===== src/rtl/mem_access.sv =====
// rtl/mem_access.sv - memory-access pipeline stage: loads/stores on a req/gnt/rvalid bus, passthrough to writeback
module mem_access #(
  parameter int XLEN        = 32,
  parameter int TIMEOUT_CYC = 255
) (
  input  logic            clk,
  input  logic            rst_n,
  input  logic            in_valid,
  output logic            in_ready,
  input  logic [3:0]      op_type,
  input  logic [4:0]      op_spec,
  input  logic [4:0]      rd_ind,
  input  logic [XLEN-1:0] rd_in,
  input  logic [XLEN-1:0] mem_addr,
  input  logic [XLEN-1:0] rs2_dat,
  output logic            dmem_req,
  output logic            dmem_we,
  output logic [XLEN-1:0] dmem_addr,
  output logic [3:0]      dmem_be,
  output logic [XLEN-1:0] dmem_wdata,
  input  logic            dmem_gnt,
  input  logic            dmem_rvalid,
  input  logic [XLEN-1:0] dmem_rdata,
  output logic            wb_valid,
  input  logic            wb_ready,
  output logic [4:0]      wb_rd_ind,
  output logic [XLEN-1:0] wb_rd_dat,
  output logic            wb_we,
  output logic            exc_misalign,
  output logic            exc_bus
);

  typedef enum logic [1:0] {S_IDLE, S_REQ, S_WAIT, S_HOLD} state_t;

  localparam int CW = (TIMEOUT_CYC > 1) ? $clog2(TIMEOUT_CYC) : 1;
  localparam logic [CW-1:0] TMO_LAST = CW'((TIMEOUT_CYC > 0) ? TIMEOUT_CYC - 1 : 0);

  state_t          r_state, w_next;
  logic [CW-1:0]   r_cnt;
  logic            r_store;
  logic [2:0]      r_spec;
  logic [4:0]      r_rd_ind;
  logic [XLEN-1:0] r_addr;
  logic [XLEN-1:0] r_rs2;
  logic [XLEN-1:0] r_wb_dat;
  logic            r_wb_we;
  logic            r_exc_mis;
  logic            r_exc_bus;

  logic            w_acc;
  logic            w_is_mem;
  logic            w_legal;
  logic            w_mis;
  logic            w_tmo;
  logic            w_ld_done;
  logic            w_st_done;
  logic [XLEN-1:0] w_rshift;
  logic [XLEN-1:0] w_load;
  logic [3:0]      w_be;

  assign w_acc    = in_valid && in_ready;
  assign w_is_mem = (op_type == 4'b0001);

  always_comb begin
    w_legal = 1'b0;
    case (op_spec)
      5'd0, 5'd1, 5'd2, 5'd4, 5'd5, 5'd8, 5'd9, 5'd10: w_legal = 1'b1;
      default:                                         w_legal = 1'b0;
    endcase
  end

  assign w_mis = ((op_spec[1:0] == 2'd1) && mem_addr[0]) ||
                 ((op_spec[1:0] == 2'd2) && (mem_addr[1:0] != 2'b00));

  // Timeout compare is gated so TIMEOUT_CYC = 0 never fires.
  assign w_tmo = (TIMEOUT_CYC != 0) && (r_cnt == TMO_LAST);

  assign w_ld_done = !r_store && dmem_rvalid &&
                     (((r_state == S_REQ) && dmem_gnt) || (r_state == S_WAIT));
  assign w_st_done = r_store && (r_state == S_REQ) && dmem_gnt;

  assign w_rshift = dmem_rdata >> {r_addr[1:0], 3'b000};

  always_comb begin
    w_load = w_rshift;
    case (r_spec[1:0])
      2'd0:    w_load = r_spec[2] ? {{(XLEN-8){1'b0}}, w_rshift[7:0]}
                                  : {{(XLEN-8){w_rshift[7]}}, w_rshift[7:0]};
      2'd1:    w_load = r_spec[2] ? {{(XLEN-16){1'b0}}, w_rshift[15:0]}
                                  : {{(XLEN-16){w_rshift[15]}}, w_rshift[15:0]};
      default: w_load = w_rshift;
    endcase
  end

  always_comb begin
    w_be = 4'b1111;
    case (r_spec[1:0])
      2'd0:    w_be = 4'b0001 << r_addr[1:0];
      2'd1:    w_be = 4'b0011 << r_addr[1:0];
      default: w_be = 4'b1111;
    endcase
  end

  always_ff @(posedge clk or posedge rst_n) begin
    if (rst_n) r_state <= S_IDLE;
    else       r_state <= w_next;
  end

  always_comb begin
    w_next   = r_state;
    in_ready = 1'b0;
    dmem_req = 1'b0;
    case (r_state)
      S_IDLE: begin
        in_ready = 1'b1;
        if (w_acc) w_next = (w_is_mem && w_legal && !w_mis) ? S_REQ : S_HOLD;
      end
      S_REQ: begin
        dmem_req = 1'b1;
        if (dmem_gnt)   w_next = (r_store || dmem_rvalid) ? S_HOLD : S_WAIT;
        else if (w_tmo) w_next = S_HOLD;
      end
      S_WAIT: begin
        if (dmem_rvalid || w_tmo) w_next = S_HOLD;
      end
      S_HOLD: begin
        if (wb_ready) w_next = S_IDLE;
      end
      default: w_next = S_IDLE;
    endcase
  end

  always_ff @(posedge clk or posedge rst_n) begin
    if (rst_n) begin
      r_cnt     <= '0;
      r_store   <= 1'b0;
      r_spec    <= '0;
      r_rd_ind  <= '0;
      r_addr    <= '0;
      r_rs2     <= '0;
      r_wb_dat  <= '0;
      r_wb_we   <= 1'b0;
      r_exc_mis <= 1'b0;
      r_exc_bus <= 1'b0;
    end else begin
      if ((w_next == S_REQ || w_next == S_WAIT) && (w_next != r_state)) r_cnt <= '0;
      else if (r_state == S_REQ || r_state == S_WAIT)                    r_cnt <= r_cnt + 1'b1;

      if (w_acc) begin
        r_store   <= op_spec[3];
        r_spec    <= op_spec[2:0];
        r_rd_ind  <= rd_ind;
        r_addr    <= mem_addr;
        r_rs2     <= rs2_dat;
        r_exc_bus <= 1'b0;
        r_exc_mis <= w_is_mem && w_legal && w_mis;
        // Unlisted memory specs fall through as passthrough but never write the register file.
        r_wb_dat  <= (w_is_mem && w_legal) ? '0 : rd_in;
        r_wb_we   <= !w_is_mem && (rd_ind != 5'd0);
      end else if (w_ld_done) begin
        r_wb_dat <= w_load;
        r_wb_we  <= (r_rd_ind != 5'd0);
      end else if ((r_state == S_REQ || r_state == S_WAIT) && (w_next == S_HOLD) && !w_st_done) begin
        r_exc_bus <= 1'b1;
        r_wb_we   <= 1'b0;
      end
    end
  end

  always_comb begin
    dmem_we      = dmem_req && r_store;
    dmem_addr    = dmem_req ? {r_addr[XLEN-1:2], 2'b00} : '0;
    dmem_be      = dmem_req ? w_be : 4'b0000;
    dmem_wdata   = dmem_req ? (r_rs2 << {r_addr[1:0], 3'b000}) : '0;
    wb_valid     = (r_state == S_HOLD);
    wb_rd_ind    = wb_valid ? r_rd_ind : 5'd0;
    wb_rd_dat    = wb_valid ? r_wb_dat : '0;
    wb_we        = wb_valid && r_wb_we;
    exc_misalign = wb_valid && r_exc_mis;
    exc_bus      = wb_valid && r_exc_bus;
  end

endmodule


===== config.mk =====
export PLATFORM = asap7
export DESIGN_NAME = mem_access
export DESIGN_NICKNAME = d
export VERILOG_FILES = /design/src/rtl/mem_access.sv
export SDC_FILE = /design/constraint.sdc
export NUM_CORES = 1
export LEC_CHECK = 0
export BUFFER_PORTS_ARGS = -buffer_cell BUFx4_ASAP7_75t_R
export CORE_UTILIZATION = 40
export CORNER = BC
export CTS_BUF_LIST = BUFx8_ASAP7_75t_R
export DETAILED_ROUTE_END_ITERATION = 8
export HOLD_SLACK_MARGIN = 3.0
export PLACE_DENSITY = 0.66
export SYNTH_ARGS = -nofsm -noshare
export SYNTH_HDL_FRONTEND = slang
export SYNTH_SLANG_ARGS = --single-unit
export TNS_END_PERCENT = 5

===== constraint.sdc =====
# times in ps, capacitances in fF
create_clock -name clk -period 340 [get_ports clk]
set_clock_uncertainty 15 [all_clocks]
set_input_delay 68 -clock clk [delete_from_list [all_inputs] [get_ports clk]]
set_output_delay 68 -clock clk [all_outputs]
set_load 2 [all_outputs]

==> reports/metrics.cfg, run 1 <==
[status]
status=finished clean

[routing]
drtAntennaViolNets=0
m3WireLength_mm=1.35
finalWirelength_mm=2.96
route.vias.total=8791
drc=0
via_per_inst=6.76
dr.pass1.iters=4
wl_per_cell_um=2.28
wl_m4_um=385
wl_m2_mm=1.07
first_iter_violations=228

[global_route]
grt_max_degree=67
grt_overflow=0
grt.total_usage_pct=10.3
grt_pass1_vias=8224
grt_first_pass_wirelength_mm=4.47

[power_and_ir_drop]
leakagePower_nw=82.4
p_per_area_nw_per_um2=27200
p_int_w=0.00249
switching_share_pct=37.3
combPwrFrac_pct=59.3
netSwitchingPower_w=0.00148
power_frac_seq_pct=27.8
peakVddDrop_uv=9140
power.clock.fraction_pct=13.0

[placed_design]
gp_congestion=0.538
dp.final_hpwl_mm=2.22
port_buffers=257
dpl-instance-area_um2=140

[timing]
fin_crit_ps=332
fin_tns_setup_ps=0
max-slew-margin-rel_pct=57.2
slew_violations=0
setup_violations=0
rsz0062_at_grt=false
tightest_slew_ps=137
timing.final.hold_violations=0
finalCritPeriodShare_pct=97.6
max_freq_mhz=3010

[floorplanning]
boundaryPins=260
coreArea_um2=266
initial_core_util_pct=40.7
die_width_um=18.5
rows=60
die_y_um=18.5
die_area_um2=341

[critical_path]
cpMaxStageDelayCell=DFFASRHQNx1
setup.worst_path.class=reg -> out
cp.required_ps=257
critPathMaxFanout=33
crit_start=r_addr[1]
worstPathCellList=BUFx6f -> NAND2x1 -> OA211x2 -> AO21x1 -> AND2x2 -> BUFx4
cp_data_arrival_time_ps=249
end_kind=primary output
start_kind=flop
r2r_start=r_addr[0]
cp_slowest_stage_delay_ps=71

[synth]
async_reset_ff_share_pct=100
synthFlopType=DFFASRHQNx1
ys_top_cells_by_area=DFFASRHQNx1 41%, OA21x2 9.4%, AND2x2 8.2%, NAND2x1 6.1%, AO21x1 5.0%
ys_types=39
synth_warnings=1
yosysTopAreaCell=DFFASRHQNx1
syn_inst=811
yosysMostFrequentCell=DFFASRHQNx1
netlist_area_um2=108
synth.avg_cell_area_um2=0.134
synth-seq-cells=118
synth_top_area_share_pct=41.3
synthTopCellsByCount=118 x DFFASRHQNx1, 102 x AND2x2, 100 x OA21x2
ys_seq_area_share_pct=41.3

[clocking]
cts_root_buf=BUFx8
worstSkewPairLatency_ps=48
path_clk_slew_ps=16
cts.path.max_buffers=2
htree_num_levels=4
cts_tree=done
cts_buffers=17
clkSinkCount=118

[final_layout]
drive_gt1_share_pct=52.2
n_fill_cell=1487
area_delta_synth_final_pct=34.5
fin_util_pct=54.8
antenna_cells=0
final_area_um2=146
nets=1315

[min_path]
hp-class=in -> reg
min_from=mem_addr[8]

[run]
max_cap_violations=0

per-stage QoR:
step / setup slack [ps] / hold WS (ps) / power, W / instances
final: 8.03 / 20.5 / 0.00397 / 1300
after global routing: 3.40 / 19.0 / 0.00410 / 1300
after CTS: 2.18 / 19.8 / 0.00396 / 1294
after detailed placement: 52.8 / 25.0 / 0.00345 / 1262
after global placement: 57.8 / 24.8 / 0.00344 / 1262
after floorplan: 38.4 / 23.2 / 0.00290 / 929
cells by family (layout without fill, tap and decap cells):
family | after synthesis | after routing | synth area share [%]
other | 2 | 120 | 0.0807
buffers and inverters | 131 | 382 | 7.47
and+or+nand+nor | 307 | 307 | 25.2
AOI/OAI and AO/OA | 246 | 246 | 24.9
DFF | 118 | 118 | 41.3
xor gates and xnor gates | 7 | 7 | 1.05
critical path, delay by kind of cell (launching register included):
family / cells / cell delay [ps]
AOI/OAI and AO/OA: 2 / 45
buffers and inverters: 2 / 52
DFF: 1 / 71
and+or+nand+nor: 2 / 25
layer usage:
layer / vias to the layer above / global-route usage, % / share of wire [%]
M1: 3315 / - / -
M7: - / 0 / 0
M5: 0 / 3.73 / 5.2
M4: 133 / 5.40 / 13
M6: 0 / 0 / 0
M2: 4735 / 23.0 / 36
M3: 608 / 19.2 / 46
timing repair:
item,4_1_cts,5_1_grt
endpoints found under the hold margin,0,0
endpoints found under the setup margin,2,30
hold buffers,0,0
cloned,0,0
resized for setup,1,0
setup buffers,0,6
path summary, 6_finish.rpt:
kind | to | slack (ps) | cells after the start
max | dmem_wdata[22] | 8 | 6
min | r_addr[8] | 21 | 2
max reg2reg | r_wb_dat[19] | 60 | 6
min reg2reg | r_exc_mis | 26 | 1
max in group asynchronous | r_wb_dat[21] | 197 | 3
min in group asynchronous | r_addr[24] | 34 | 2
sequential cells by signal, indices dropped and copies added, names as in the netlist:
register	flops
r_exc_mis	1
r_exc_bus	1
r_rd_ind	5
r_wb_we	1
r_cnt	8
r_store	1
r_spec	3
r_rs2	32
r_addr	32
r_wb_dat	32
r_state	2
power by group through the flow:
stage	combinational, W	sequential (W)	clock, W
3_3_place_gp	0.00232	0.00112	0
4_1_cts	0.00233	0.00111	0.000518
3_5_place_dp	0.00233	0.00112	0
5_1_grt	0.00245	0.00112	0.000535
6_report	0.00235	0.00110	0.000514
2_1_floorplan	0.00182	0.00108	0
cell type report:
class | instances | area [um2] | area share [%]
clock buffers | 17 | 2.97 | 2.04
repair buffers | 280 | 28.5 | 19.6
clock inverters | 15 | 2.04 | 1.40
well taps | 120 | 3.50 | 2.40
multi-input cells | 560 | 55.5 | 38.1
flip-flops and latches | 118 | 44.7 | 30.7
tie cells | 120 | 5.25 | 3.60
inverters | 70 | 3.19 | 2.19
layout by cell type, fill, tap and decap left out, drive strengths merged:
master | Yosys | routed
AND2 | 102 | 102
AND3 | 25 | 25
AND5 | 1 | 1
AO21 | 63 | 63
AO22 | 7 | 7
AO221 | 7 | 7
AO32 | 2 | 2
AOI21 | 4 | 4
AOI22 | 2 | 2
BUF | 61 | 297
CKINVDC | 0 | 3
DFFASRHQN | 118 | 118
INV | 70 | 82
NAND2 | 77 | 77
NAND3 | 1 | 1
NOR2 | 55 | 55
OA21 | 100 | 100
OA211 | 35 | 35
OA222 | 16 | 16
OA31 | 2 | 2
OAI21 | 7 | 7
OAI22 | 1 | 1
OR2 | 31 | 31
OR3 | 7 | 7
OR4 | 6 | 6
OR5 | 2 | 2
TIEHI | 1 | 118
TIELO | 1 | 2
XNOR2 | 2 | 2
XOR2 | 5 | 5
Note: power is estimated with default switching activity, not from simulation.
==> inputs of run 2 (changes only) <==
==> constraint.sdc (replaced) <==
# times in ps, capacitances in fF
create_clock -name clk -period 340 [get_ports clk]
set_clock_uncertainty 15 [all_clocks]
set_input_delay 34 -clock clk [delete_from_list [all_inputs] [get_ports clk]]
set_output_delay 34 -clock clk [all_outputs]
set_load 2 [all_outputs]
==> run 2 against run 1 <==
First-iteration DRC count decreased by 3.5%. Non-clock buffer count grew 138. Hold slack worse by 16 ps. Utilization up 3.5 points. Sequential power about the same. Setup slack improved by 15 ps. Final area grew 6.3%. Clock-buffer cell count up 1. Clock power is 1% lower. Critical path type unchanged. Critical endpoint is now dmem_wdata[19]. Highest routed layer unchanged.
==> reports/metrics.cfg, run 2 (synthesis gave the netlist of run 1 again) <==
[global_route]
grt_first_pass_wirelength_mm=4.69  ; was 4.47 mm
grt_overflow=0  ; unchanged
grt.total_usage_pct=10.7  ; was 10.3%
grt_pass1_vias=8854  ; was 8,224
grt_max_degree=95  ; was 67

[placed_design]
dpl-instance-area_um2=140  ; about the same
dp.cells=1257  ; was 1,262
dp.final_hpwl_mm=2.20  ; was 2.22 mm
gp_congestion=0.552  ; was 0.538
port_buffers=257  ; unchanged

[routing]
dr.pass1.iters=4  ; unchanged
route.vias.total=9526  ; was 8,791
m3WireLength_mm=1.47  ; was 1.35 mm
first_iter_violations=220  ; was 228
finalWirelength_mm=3.06  ; was 2.96 mm
drtAntennaViolNets=0  ; unchanged
via_per_inst=6.62  ; was 6.76
wl_per_cell_um=2.13  ; was 2.28 um
wl_m2_mm=1.11  ; was 1.07 mm
wl_m4_um=371  ; was 385 um
drc=0  ; unchanged

[timing]
max_freq_mhz=3150  ; was 3010 MHz
finalCritPeriodShare_pct=93.3  ; was 97.6%
setup_violations=0  ; unchanged
timing.final.hold_violations=0  ; unchanged
tightest_slew_ps=167  ; was 137 ps
rsz0062_at_grt=false  ; unchanged
slew_violations=0  ; unchanged
max-slew-margin-rel_pct=47.8  ; was 57.2%
fin_crit_ps=317  ; was 332 ps
fin_tns_setup_ps=0  ; unchanged

[run]
max_cap_violations=0  ; unchanged

[floorplanning]
die_area_um2=341  ; unchanged
initial_core_util_pct=40.7  ; unchanged
rows=60  ; unchanged
die_y_um=18.5  ; unchanged
coreArea_um2=266  ; unchanged
die_width_um=18.5  ; unchanged
boundaryPins=260  ; unchanged

[critical_path]
critPathBufInv=2  ; unchanged
cp_slowest_stage_delay_ps=75  ; was 71 ps
cpMaxStageDelayCell=DFFASRHQNx1  ; unchanged
critPathMaxFanout=49  ; was 33
setup.worst_path.class=reg -> out  ; unchanged
cp_data_arrival_time_ps=268  ; was 249 ps
start_kind=flop  ; unchanged
path_depth=6  ; unchanged
cp.required_ps=291  ; was 257 ps
reg2regPathDepth=8  ; was 6
cp_top_family=flip-flops  ; unchanged
end_kind=primary output  ; unchanged
worstPathCellList=BUFx6f -> NAND2x1 -> OA211x2 -> AO21x1 -> AND2x2 -> BUFx4  ; unchanged

[power_and_ir_drop]
switching_share_pct=37.1  ; was 37.3%
power_frac_seq_pct=27.9  ; was 27.8%
power.clock.fraction_pct=12.7  ; was 13.0%
p_per_area_nw_per_um2=25700  ; was 27,200 nW/um2
p_int_w=0.00250  ; was 0.00249 W
p_total_w=0.00398  ; was 0.00397 W
combPwrFrac_pct=59.4  ; was 59.3%
leakagePower_nw=88.0  ; was 82.4 nW
peakVddDrop_uv=9530  ; was 9140 uV
netSwitchingPower_w=0.00148  ; about the same

[clocking]
clkSinkCount=118  ; unchanged
cts_setup_buffers=0  ; unchanged
cts.path.max_buffers=2  ; unchanged
worstSkewPairLatency_ps=48  ; about the same
cts_tree=done  ; unchanged
path_clk_slew_ps=12  ; was 16 ps
htree_num_levels=4  ; unchanged
cts_buffers=17  ; unchanged
cts_root_buf=BUFx8  ; unchanged

[final_layout]
multi_input_area_um2=55.5  ; unchanged
nets=1453  ; was 1,315
layout_commonest_cell=BUFx4  ; unchanged
area_delta_synth_final_pct=43.0  ; was 34.5%
final_area_um2=155  ; was 146 um2
n_fill_cell=1489  ; was 1,487
antenna_cells=0  ; unchanged
fin_cells=1438  ; was 1,300
drive_gt1_share_pct=57.2  ; was 52.2%
top_regs=r_addr (32), r_rs2 (32), r_wb_dat (32)  ; unchanged
layout_common_cells=257 x BUFx4, 149 x BUFx2, 118 x DFFASRHQNx1, 118 x TIEHIx1, 102 x AND2x2  ; was 258 x BUFx4, 118 x DFFASRHQNx1, 118 x TIEHIx1, 102 x AND2x2, 100 x OA21x2
regArea_um2=44.7  ; unchanged

[min_path]
min_path_cells=4  ; was 2
hp-class=in -> reg  ; unchanged

[status]
status=finished clean  ; unchanged

## run 2: changes by cell type in the layout (fill, tap and decap cells not counted)
cell,delta
BUFx2,+149
BUFx8,+1
INVx5,-2
BUFx3,-10
INVx4,+5
BUFx4,-1
INVx2,+3
INVx3,-4
CKINVDCx5p33,-3
## run 2: metrics by stage
step	util [%]	setup slack (ps)	hold slack, ps
2_1_floorplan	-	72.4	23.2
3_3_place_gp	52.5	68.5	24.4
3_5_place_dp	52.5	62.2	25.2
4_1_cts	58.2	32.1	3.00
5_1_grt	58.3	21.4	3.10
6_report	58.3	22.9	4.46
## run 2: cell type report
cell class,instances,share of cell area [%]
inverter,70,2.06
tap,120,2.26
tie,120,3.39
timing repair buffer,418,24.8
clock inverter,14,0.772
sequential,118,28.9
clock buffer,18,2.03
multi-input combinational,560,35.8
## run 2: per-layer routing
| layer | global-route usage (%) | vias up | part of all wire [%] |
|---|---|---|---|
| M1 | - | 3590 | - |
| M6 | 0 | 0 | 0 |
| M2 | 24.4 | 5130 | 36 |
| M4 | 4.53 | 126 | 12 |
| M5 | 2.98 | 0 | 3.8 |
| M7 | 0 | - | 0 |
| M3 | 21.0 | 680 | 48 |
## run 2: worst paths after layout
check	start	endpoint	slack (ps)
min in group asynchronous	rst_n	r_addr[13]	9
hold reg to reg	r_exc_mis	r_exc_mis	26
hold / removal	wb_ready	r_state[1]	4
max in group asynchronous	rst_n	r_cnt[3]	198
setup reg to reg	r_state[1]	r_cnt[2]	47
setup / recovery	r_addr[1]	dmem_wdata[19]	23
## run 2: power by group through the flow
stage / sequential [W] / combinational, W / clock [W]
after floorplan: 0.00108 / 0.00182 / 0
after detailed placement: 0.00112 / 0.00232 / 0
final: 0.00111 / 0.00236 / 0.000507
after global routing: 0.00112 / 0.00246 / 0.000528
after CTS: 0.00111 / 0.00236 / 0.000511
after global placement: 0.00112 / 0.00232 / 0
## run 2: worst register-to-register path, stage by stage, from the launching register on
cell         delay [ps]
DFFASRHQNx1          71
OR2x6                35
INVx4                18
AOI21x1              51
NAND2x1               9
OA21x2               22
INVx3                 7
OA31x2               28
AND3x2               24
## run 2: timing repair
item / in CTS / in global routing
endpoints found under the hold margin: 103 / 3
hold buffers: 146 / 3
gates resized for setup: 0 / 0
